===== config.mk =====
export PLATFORM = asap7
export DESIGN_NAME = controle_pipeline
export DESIGN_NICKNAME = d
export VERILOG_FILES = /design/src/rtl/controle_pipeline_pkg.sv /design/src/rtl/controle_pipeline_detector_risco.sv /design/src/rtl/controle_pipeline.sv
export SDC_FILE = /design/constraint.sdc
export NUM_CORES = 1
export LEC_CHECK = 0
export BUFFER_PORTS_ARGS = -buffer_cell BUFx2_ASAP7_75t_R
export CORE_UTILIZATION = 43
export CORNER = BC
export DETAILED_ROUTE_END_ITERATION = 16
export PLACE_DENSITY_LB_ADDON = 0.12
export SYNTH_ARGS = -nofsm -noshare
export SYNTH_HDL_FRONTEND = slang
export SYNTH_SLANG_ARGS = --single-unit

===== constraint.sdc =====
# times in ps, capacitances in fF
create_clock -name clock -period 510 [get_ports clock]
set_input_delay 25.5 -clock clock [delete_from_list [all_inputs] [get_ports clock]]
set_output_delay 25.5 -clock clock [all_outputs]
set_load 5 [all_outputs]

===== src/rtl/controle_pipeline_pkg.sv =====
// Shared types and constants for the pipeline hazard/stall sequencer.
package controle_pipeline_pkg;

    localparam int unsigned LARG_REG = 5;
    localparam logic [LARG_REG-1:0] REG_ZERO = '0;

    typedef enum logic {
        NORMAL = 1'b0,
        ESPERA = 1'b1
    } estado_t;

endpackage


===== src/rtl/controle_pipeline_detector_risco.sv =====
// Combinational load-use comparator: a load in EX feeds a register read by the ID instruction.
module detector_risco
    import controle_pipeline_pkg::*;
(
    input  logic [LARG_REG-1:0] id_rs,
    input  logic [LARG_REG-1:0] id_rt,
    input  logic                id_usa_rt,
    input  logic [LARG_REG-1:0] ex_rt,
    input  logic                ex_le_mem,
    output logic                carga_uso_c
);

    // $zero is never a real dependency, so a load targeting it never stalls.
    assign carga_uso_c = ex_le_mem && (ex_rt != REG_ZERO) &&
                         ((ex_rt == id_rs) || (id_usa_rt && (ex_rt == id_rt)));

endmodule


===== src/rtl/controle_pipeline.sv =====
// Hazard and stall sequencer for the 5-stage core: bubbles, branch flushes, memory-wait freeze.
// Optional perf counters are built only when CONTROLE_CONTADORES_EN is defined.
module controle_pipeline
    import controle_pipeline_pkg::*;
#(
    parameter int unsigned TEMPO_MAX = 1023,
    parameter int unsigned LARG_CONT = 32
) (
    input  logic                 clock,
    input  logic                 reset_n,
    input  logic [LARG_REG-1:0]  id_rs,
    input  logic [LARG_REG-1:0]  id_rt,
    input  logic                 id_usa_rt,
    input  logic [LARG_REG-1:0]  ex_rt,
    input  logic                 ex_le_mem,
    input  logic                 ex_desvio,
    input  logic                 mem_acesso,
    input  logic                 mem_ocupada,
    output logic                 pc_escreve,
    output logic                 parada_ifid,
    output logic                 parada_idex,
    output logic                 parada_exmem,
    output logic                 parada_memwb,
    output logic                 limpar_ifid,
    output logic                 limpar_idex,
    output logic                 limpar_exmem,
    output logic                 limpar_memwb,
    output logic                 erro_tempo,
    output logic [LARG_CONT-1:0] cont_bolhas,
    output logic [LARG_CONT-1:0] cont_espera,
    output logic [LARG_CONT-1:0] cont_desvios
);

    localparam int unsigned LARG_TEMPO = $clog2(TEMPO_MAX + 1);
    localparam logic [LARG_TEMPO-1:0] TEMPO_LIM = LARG_TEMPO'(TEMPO_MAX);
    localparam logic [LARG_TEMPO-1:0] TEMPO_ULT = LARG_TEMPO'(TEMPO_MAX - 1);

    estado_t               estado;
    estado_t               estado_prox;
    logic [LARG_TEMPO-1:0] tempo;
    logic                  lu;
    logic                  mw;
    logic                  congela;
    logic                  estouro;

    detector_risco u_detector_risco (
        .id_rs       (id_rs),
        .id_rt       (id_rt),
        .id_usa_rt   (id_usa_rt),
        .ex_rt       (ex_rt),
        .ex_le_mem   (ex_le_mem),
        .carga_uso_c (lu)
    );

    assign mw = mem_acesso && mem_ocupada;

    always_ff @(posedge clock) begin
        if (!reset_n) estado <= NORMAL;
        else          estado <= estado_prox;
    end

    // Mealy control: outputs settle before the edge at which the pipeline registers sample.
    always_comb begin
        estado_prox  = estado;
        congela      = 1'b0;
        estouro      = 1'b0;
        pc_escreve   = 1'b0;
        parada_ifid  = 1'b0;
        parada_idex  = 1'b0;
        parada_exmem = 1'b0;
        parada_memwb = 1'b0;
        limpar_ifid  = 1'b0;
        limpar_idex  = 1'b0;
        limpar_exmem = 1'b0;
        limpar_memwb = 1'b0;
        if (!reset_n) begin
            estado_prox  = NORMAL;
            limpar_ifid  = 1'b1;
            limpar_idex  = 1'b1;
            limpar_exmem = 1'b1;
            limpar_memwb = 1'b1;
        end else begin
            case (estado)
                NORMAL: begin
                    if (mw) begin
                        estado_prox = ESPERA;
                        congela     = 1'b1;
                    end
                end
                ESPERA: begin
                    if (!mem_ocupada) begin
                        estado_prox = NORMAL;
                    end else begin
                        congela = 1'b1;
                        if (tempo >= TEMPO_ULT) begin
                            estouro     = 1'b1;
                            estado_prox = NORMAL;
                        end
                    end
                end
                default: estado_prox = NORMAL;
            endcase
            // Freeze IF..EX and kill MEM/WB so the stalled access cannot write back twice.
            if (congela) begin
                parada_ifid  = 1'b1;
                parada_idex  = 1'b1;
                parada_exmem = 1'b1;
                limpar_memwb = 1'b1;
            end else if (ex_desvio) begin
                pc_escreve  = 1'b1;
                limpar_ifid = 1'b1;
                limpar_idex = 1'b1;
            end else if (lu) begin
                parada_ifid = 1'b1;
                limpar_idex = 1'b1;
            end else begin
                pc_escreve = 1'b1;
            end
        end
    end

    // Counts frozen cycles including the entry cycle; saturates at the limit.
    always_ff @(posedge clock) begin
        if (!reset_n) begin
            tempo <= '0;
        end else if (congela) begin
            if (tempo != TEMPO_LIM) tempo <= tempo + 1'b1;
        end else begin
            tempo <= '0;
        end
    end

    always_ff @(posedge clock) begin
        if (!reset_n)     erro_tempo <= 1'b0;
        else if (estouro) erro_tempo <= 1'b1;
    end

`ifdef CONTROLE_CONTADORES_EN
    logic bolha;
    logic flush;
    logic [LARG_CONT-1:0] bolhas_q;
    logic [LARG_CONT-1:0] espera_q;
    logic [LARG_CONT-1:0] desvios_q;

    assign bolha = reset_n && !congela && !ex_desvio && lu;
    assign flush = reset_n && !congela && ex_desvio;

    always_ff @(posedge clock) begin
        if (!reset_n) begin
            bolhas_q  <= '0;
            espera_q  <= '0;
            desvios_q <= '0;
        end else begin
            if (bolha)   bolhas_q  <= bolhas_q + 1'b1;
            if (congela) espera_q  <= espera_q + 1'b1;
            if (flush)   desvios_q <= desvios_q + 1'b1;
        end
    end

    assign cont_bolhas  = bolhas_q;
    assign cont_espera  = espera_q;
    assign cont_desvios = desvios_q;
`else
    assign cont_bolhas  = '0;
    assign cont_espera  = '0;
    assign cont_desvios = '0;
`endif

endmodule


==> flow_summary.json, run 1 <==
{
  "dpl_worst_slack_ps": 336.5,
  "slew_violations": 0,
  "leakagePower_nw": 9.284,
  "holdBufCountCts": 0,
  "top_layer_used": "M5",
  "m4_length_um": 78,
  "layout_setup_ws_ps": 309.1,
  "maxCapViolCount": 0,
  "period_needed_ps": 200.9,
  "synth_cells": 180,
  "final_antenna_net_count": 0,
  "synth_warnings": 1,
  "via_per_inst": 4.595,
  "synthDistinctLibCells": 25,
  "drc_errors": 0,
  "p_switching_mw": 0.05047,
  "clkLatencyLatePin_ps": 31,
  "cpLargestDelayFamily": "compound AO/OA/AOI/OAI gates",
  "hpwl_um": 326.2,
  "die_h_um": 8.473,
  "vias": 1181,
  "nets": 234,
  "share_comb_of_total_power": 0.442,
  "postCtsSetupBuffers": 0,
  "overflow": 0,
  "cp_num_buf_inv": 3,
  "cts_tree": "built",
  "p_int_mw": 0.05880,
  "initial_core_util": 0.4516,
  "relSlewSlack": 0.8662,
  "startpoint_type": "register",
  "wl_um": 357,
  "setup_tns_ps": 0,
  "placedCellCount": 253,
  "rsz0062_at_grt": "false",
  "ys_seq_area_frac": 0.1942,
  "portBuffers": 30,
  "grt_usage": 0.06154,
  "cp_data_arrival_time_ps": 175,
  "final_cells": 257,
  "wl_m3_um": 132,
  "clock_skew_ps": 2.246,
  "io_pins": 128,
  "wl_per_cell_um": 1.389,
  "path_cells": "INVx1, OA211x2, INVx1, AO31x2, BUFx2",
  "pwr-share-clk": 0.228,
  "power_density_mw_per_mm2": 5792,
  "setup_viol": 0,
  "syn_area_um2": 18.02,
  "required_ps": 485,
  "clk_pin_slew_worst_paths_ps": 16,
  "drt-m2-wl_um": 76,
  "critical_path_class": "register to output pin",
  "finalCritPeriodShare": 0.3939,
  "core_area_um2": 39.91,
  "cts.sinks": 12,
  "register_area_um2": 3.499,
  "peakVddDrop_uv": 1188,
  "cts_max_level": 1,
  "hold_class": "primary input to register",
  "synth_area_leader_cell": "BUFx2",
  "slowest_delay_ps": 41,
  "switching_share": 0.4618,
  "status": "complete, no violations",
  "cts_root_buf": "BUFx2",
  "fp.dieArea_um2": 71.79,
  "critPathMaxFanout": 14,
  "grt_pass1_wl_um": 534,
  "synth_seq_cells": 12,
  "crit_top_cell": "INVx1",
  "max_freq_ghz": 4.979,
  "cts_buffers": 3,
  "multi_input_area_um2": 6.911,
  "diodes": 0,
  "endpoint_kind": "output pin",
  "row_count": 23,
  "area_delta_synth_final_pct": 4.692,
  "clock_path_buffers": 2,
  "seqPwrFrac": 0.330,
  "tightestPinTransition_ps": 42.83,
  "drt_iter0_markers": 14,
  "gp_congestion": 0.5271,
  "drive_above_1_share": 0.2986,
  "grt_start_max_net_pins": 15,
  "cts-resized-gates": 0,
  "synth_area_leaders": "BUFx2, DFFHQNx1, XNOR2x2",
  "hold_viol_final": 0,
  "drt-pass1-iter-count": 2,
  "fillCellCount": 248,
  "grt_pass1_vias": 1357,
  "cp_slowest_cell": "DFFHQNx1",
  "syn_area_per_cell_um2": 0.1001,
  "synth_top_area_share": 0.4005,
  "die_w_um": 8.473
}
==> synthesized netlist by cell type <==
library cell,instances
BUFx2,99
NOR2x1,3
AOI21x1,1
XOR2x2,1
INVx1,8
NAND2x1,4
TIELOx1,1
AO21x1,3
AND4x1,1
AND3x2,1
OA21x2,4
AND2x2,4
AND3x1,4
OAI21x1,6
OR2x6,1
OA211x2,4
AO31x2,1
XNOR2x2,10
OR3x1,3
DFFHQNx1,12
OR2x4,2
AND5x1,1
OR4x2,1
OR4x1,3
OR5x1,2
==> power groups by stage <==
stage	clock network, mW	registers [mW]	logic, mW
final	0.0249	0.0361	0.0483
after floorplan	0	0.0374	0.0573
after detailed placement	0	0.0374	0.0474
after global routing	0.0268	0.0361	0.0501
after CTS	0.0255	0.0361	0.0474
after global placement	0	0.0374	0.0473
==> registers in the layout, indices dropped and copies added (netlist names) <==
name / cells
tempo: 10
erro_tempo: 1
estado: 1
==> area by class of cell <==
cell class | count | area share
sequential | 12 | 0.1855
tap | 46 | 0.07110
clock buffer | 4 | 0.01777
inverter | 8 | 0.01855
multi-input combinational | 60 | 0.3663
tie | 97 | 0.2249
timing repair buffer | 30 | 0.1159
==> metal layers <==
metal	up-vias	global-route usage
M7	-	0
M6	0	0
M5	0	0.06875
M4	76	0.07147
M3	147	0.1024
M2	511	0.07268
M1	447	-
==> per-stage QoR <==
stage	utilization	hold WS [ps]	total power [mW]	cell area, µm²
2_1_floorplan	-	39.19	0.09465	22.22
3_3_place_gp	0.4644	46.46	0.08474	18.53
3_5_place_dp	0.4644	45.90	0.08482	18.53
4_1_cts	0.4728	17.06	0.1090	18.87
5_1_grt	0.4728	17.79	0.1129	18.87
6_report	0.4728	17.46	0.1093	18.87
==> tightest hold or removal path, delay by kind of cell <==
| kind | cells | cell delay, ps |
|---|---|---|
| and+or+nand+nor | 1 | 10 |
| buffers and inverters | 2 | 25 |
==> layout by cell type (no fill, tap or decap), drive strengths merged, types with 4 or more instances in the layout <==
cell,instances
OA21,4
INV,8
OR4,4
OA211,4
AND2,4
BUF,34
OAI21,6
AND3,5
XNOR2,10
NAND2,4
DFFHQN,12
TIELO,97
==> cell families (layout without fill, tap and decap cells) <==
logic type	Yosys count	after routing	share of synthesized area
buffers and inverters	107	42	0.4199
AND/OR/NAND/NOR	30	30	0.1642
AO/OA/AOI/OAI	19	19	0.1214
flip-flops	12	12	0.1942
XOR/XNOR	11	11	0.09790
other	1	97	0.002427
==> worst paths after layout <==
check        slack [ps]  depth (start not counted)     endpoint  startpoint
max                 309                          5  limpar_idex      estado
min                  17                          3   erro_tempo     reset_n
min reg2reg          47                          2     tempo[5]    tempo[5]
max reg2reg         339                          4     tempo[8]    tempo[1]
No activity file was read; power rests on OpenSTA's default activity.
==> run 2, diff against run 1 <==
- CORE_UTILIZATION: 43 -> 40
- clock period: 510 -> 190 ps (I/O delays scaled with it)
==> flow_summary.json, run 2 (synthesis results as in run 1) <==
{
  "drc_errors": 0,
  "die_w_um": 8.712,
  "leakagePower_nw": 10.30,
  "mostFrequentLayoutCells": "TIELOx1, BUFx2, DFFHQNx1, XNOR2x2, INVx1",
  "drt_iter0_markers": 25,
  "fin_util": 0.4560,
  "cts_tree": "built",
  "holdBufCountCts": 0,
  "grt_pass1_wl_um": 528,
  "hold_viol_final": 0,
  "cp_data_arrival_time_ps": 157,
  "tightestPinTransition_ps": 43.08,
  "slowest_delay_ps": 40,
  "p_int_mw": 0.1483,
  "largest_register_ffs": 10,
  "overflow": 0,
  "critPathMaxFanout": 4,
  "path_cells": "INVx1, OA211x2, BUFx6f, AO21x1, BUFx2",
  "final_antenna_net_count": 0,
  "via_per_inst": 4.481,
  "fp.dieArea_um2": 75.90,
  "postCtsSetupBuffers": 0,
  "final_common_cell": "TIELOx1",
  "whs_path_depth": 3,
  "setup_viol": 0,
  "rsz0062_at_grt": "false",
  "cts.sinks": 12,
  "peakVddDrop_uv": 2195,
  "cts_buffers": 3,
  "gp_congestion": 0.5292,
  "io_pins": 128,
  "fillCellCount": 256,
  "setup_tns_ps": 0,
  "finalCritPeriodShare": 0.8745,
  "dpl_cell_area_um2": 18.94,
  "wl_m3_um": 139,
  "drt-pass1-iter-count": 2,
  "cts_root_buf": "BUFx2",
  "endpoint_kind": "output pin",
  "final_cell_area_um2": 19.62,
  "max_freq_ghz": 6.018,
  "cp_slowest_cell": "DFFHQNx1",
  "pwr-share-clk": 0.180,
  "power_density_mw_per_mm2": 14270,
  "clock_path_buffers": 2,
  "hold_class": "primary input to register",
  "clock_skew_ps": 1.528,
  "share_comb_of_total_power": 0.474,
  "initial_core_util": 0.4187,
  "hpwl_um": 321.5,
  "clk_pin_slew_worst_paths_ps": 15,
  "layout_setup_ws_ps": 23.84,
  "drt-m2-wl_um": 85,
  "drive_above_1_share": 0.3211,
  "wl_um": 346,
  "cts-resized-gates": 0,
  "min-delay-start": "reset_n",
  "die_h_um": 8.712,
  "min_to": "erro_tempo",
  "core_area_um2": 43.04,
  "diodes": 0,
  "reg2reg_slack_ps": 26,
  "cts_max_level": 1,
  "p_switching_mw": 0.1318,
  "period_needed_ps": 166.2,
  "status": "complete, no violations",
  "dpl_worst_slack_ps": 21.22,
  "switching_share": 0.4706,
  "whs_ps": 1.329,
  "grt_pass1_vias": 1323,
  "critical_path_class": "register to output pin",
  "vias": 1192,
  "startpoint_type": "register",
  "portBuffers": 30,
  "reg_top3": "tempo (10), erro_tempo (1), estado (1)",
  "clkLatencyLatePin_ps": 29,
  "grt_start_max_net_pins": 15,
  "row_count": 24,
  "area_delta_synth_final_pct": 8.899,
  "reg2reg_from": "tempo[2]",
  "maxCapViolCount": 0,
  "nets": 242,
  "relSlewSlack": 0.8654,
  "m4_length_um": 72,
  "grt_usage": 0.05447,
  "slew_violations": 0,
  "wl_per_cell_um": 1.301,
  "r2r_cells": 4,
  "top_register": "tempo",
  "seqPwrFrac": 0.346,
  "timing.rr.end": "tempo[8]",
  "required_ps": 181
}
run 2: power groups by stage:
stage	Clock, mW	Combinational (mW)	Sequential, mW
floorplan	0	0.154	0.100
global placement	0	0.127	0.100
detailed placement	0	0.127	0.100
CTS	0.0518	0.127	0.0970
global route	0.0547	0.137	0.0969
finish	0.0504	0.133	0.0970
run 2: metrics by stage:
step / instances / power, mW
final: 266 / 0.2801
after global routing: 266 / 0.2890
after CTS: 262 / 0.2762
after detailed placement: 259 / 0.2276
after global placement: 259 / 0.2274
after floorplan: 276 / 0.2540
run 2: area by class of cell:
cell class / count / area, µm² / share of cell area
Tap cell: 48 / 1.400 / 0.07132
Sequential cell: 12 / 3.499 / 0.1783
Timing Repair Buffer: 38 / 3.003 / 0.1530
Inverter: 8 / 0.3499 / 0.01783
Tie cell: 97 / 4.243 / 0.2162
Clock buffer: 3 / 0.2187 / 0.01114
Multi-Input combinational cell: 60 / 6.911 / 0.3522
run 2: worst max-delay path by stage:
stage | from | to | slack (ps) | cells past startpoint
floorplan | tempo[1] | tempo[8] | 20 | 4
global placement | tempo[2] | tempo[8] | 23 | 4
detailed placement | tempo[2] | tempo[8] | 21 | 4
CTS | estado | limpar_idex | 4 | 5
global route | estado | parada_ifid | 17 | 5
finish | estado | parada_ifid | 24 | 5
run 2: layer usage:
layer  share of wire  vias to the layer above  global-route usage
M7                 0                        -                   0
M6                 0                        0                   0
M5              0.14                        0             0.04209
M4              0.21                       76             0.06756
M3              0.40                      139             0.09494
M2              0.25                      515             0.07009
M1                 -                      462                   -
run 2: worst max-delay path: cells and delay by family (launching register included):
kind / cells / cell delay (ps)
buffers and inverters: 3 / 45
DFF: 1 / 40
AOI/OAI and AO/OA: 2 / 41
==> run 3, diff against run 2 <==
- CORE_UTILIZATION: 40 -> 43
- clock period: 190 -> 210 ps (I/O delays scaled with it)
==> flow_summary.json, run 3 (synthesis results as in run 1) <==
{
  "final_antenna_net_count": 0,
  "area_delta_synth_final_pct": 4.692,
  "clk_pin_slew_worst_paths_ps": 16,
  "fillCellCount": 252,
  "slew_violations": 0,
  "grt_start_max_net_pins": 15,
  "maxCapViolCount": 0,
  "dpl_worst_slack_ps": 36.00,
  "slowest_delay_ps": 40,
  "vias": 1150,
  "overflow": 0,
  "reg_top3": "tempo (10), erro_tempo (1), estado (1)",
  "drive_above_1_share": 0.2986,
  "tightestPinTransition_ps": 42.20,
  "r2r_cells": 4,
  "grt_pass1_vias": 1335,
  "cts_buffers": 3,
  "setup_viol": 0,
  "cts_root_buf": "BUFx2",
  "leakagePower_nw": 9.284,
  "nets": 234,
  "placedCellCount": 253,
  "crit_top_cell": "INVx1",
  "reg2reg_from": "tempo[1]",
  "diodes": 0,
  "peakVddDrop_uv": 2779,
  "whs_path_depth": 3,
  "top_register": "tempo",
  "finalCritPeriodShare": 0.8818,
  "required_ps": 200,
  "io_pins": 128,
  "dpl_cell_area_um2": 18.53,
  "gp_congestion": 0.5260,
  "postCtsSetupBuffers": 0,
  "die_h_um": 8.473,
  "layout_setup_ws_ps": 24.82,
  "drt-m2-wl_um": 79,
  "final_cells": 257,
  "drt_iter0_markers": 4,
  "via_per_inst": 4.475,
  "hold_viol_final": 0,
  "clock_path_buffers": 2,
  "hpwl_um": 320.3,
  "drc_errors": 0,
  "initial_core_util": 0.4516,
  "wl_m3_um": 131,
  "power.total_mw": 0.2641,
  "die_w_um": 8.473,
  "portBuffers": 30,
  "critPathMaxFanout": 14,
  "relSlewSlack": 0.8681,
  "hold_class": "primary input to register",
  "largest_register_ffs": 10,
  "row_count": 23,
  "drt-pass1-iter-count": 2,
  "cts_max_level": 1,
  "final_common_cell": "TIELOx1",
  "wl_um": 348,
  "final_cell_area_um2": 18.87,
  "setup_tns_ps": 0,
  "cts.sinks": 12,
  "max_freq_ghz": 5.400,
  "clkLatencyLatePin_ps": 30,
  "cp_slowest_cell": "DFFHQNx1",
  "startpoint": "estado",
  "min-delay-start": "reset_n",
  "wl_per_cell_um": 1.354,
  "critical_path_class": "register to output pin",
  "startpoint_type": "register",
  "holdBufCountCts": 0,
  "cts-resized-gates": 0,
  "m4_length_um": 76,
  "endpoint_kind": "output pin",
  "status": "complete, no violations",
  "rsz0062_at_grt": "false",
  "fp.dieArea_um2": 71.79,
  "path_cells": "INVx1, OA211x2, INVx1, AO31x2, BUFx2",
  "grt_pass1_wl_um": 524,
  "clock_skew_ps": 1.786,
  "cp_data_arrival_time_ps": 175,
  "power_density_mw_per_mm2": 14000,
  "core_area_um2": 39.91,
  "mostFrequentLayoutCells": "TIELOx1, BUFx2, DFFHQNx1, XNOR2x2, INVx1",
  "grt_usage": 0.05955,
  "cts_tree": "built",
  "period_needed_ps": 185.2
}
-- run 3: metal layers --
layer | part of all wire | GRT usage | vias to the layer above
M1 | - | - | 447
M2 | 0.23 | 0.07321 | 491
M3 | 0.38 | 0.1038 | 139
M4 | 0.22 | 0.06790 | 73
M5 | 0.17 | 0.05813 | 0
M6 | 0 | 0 | 0
M7 | 0 | 0 | -
-- run 3: cell type report --
type / instances / area [µm²] / share of cell area
clock buffers: 4 / 0.3353 / 0.01777
inverters: 8 / 0.3499 / 0.01855
multi-input cells: 60 / 6.911 / 0.3663
well taps: 46 / 1.341 / 0.07110
tie cells: 97 / 4.243 / 0.2249
flip-flops and latches: 12 / 3.499 / 0.1855
repair buffers: 30 / 2.187 / 0.1159
-- run 3: final timing paths --
| check | end | slack [ps] |
|---|---|---|
| worst max register to register | tempo[8] | 39 |
| worst min-delay path | erro_tempo | 2 |
| worst min register to register | tempo[5] | 47 |
| worst max-delay path | limpar_idex | 25 |
-- run 3: worst max-delay path: cells and delay by family (launching register included) --
kind / cells / cell delay [ps]
AO/OA/AOI/OAI: 2 / 55
flip-flops: 1 / 40
buffers and inverters: 3 / 48
-- run 3: through the flow --
stage,hold slack [ps],utilization
3_5_place_dp,36.30,0.4644
2_1_floorplan,24.19,-
4_1_cts,1.830,0.4728
5_1_grt,1.660,0.4728
6_report,2.343,0.4728
3_3_place_gp,35.65,0.4644
-- run 3: report_power, final --
part / total (mW) / leakage, nW / internal (mW) / switching (mW)
logic: 0.117 / 7.09 / 0.0254 / 0.0916
clock network: 0.0593 / 0.217 / 0.0306 / 0.0287
registers: 0.0877 / 1.98 / 0.0868 / 0.000960
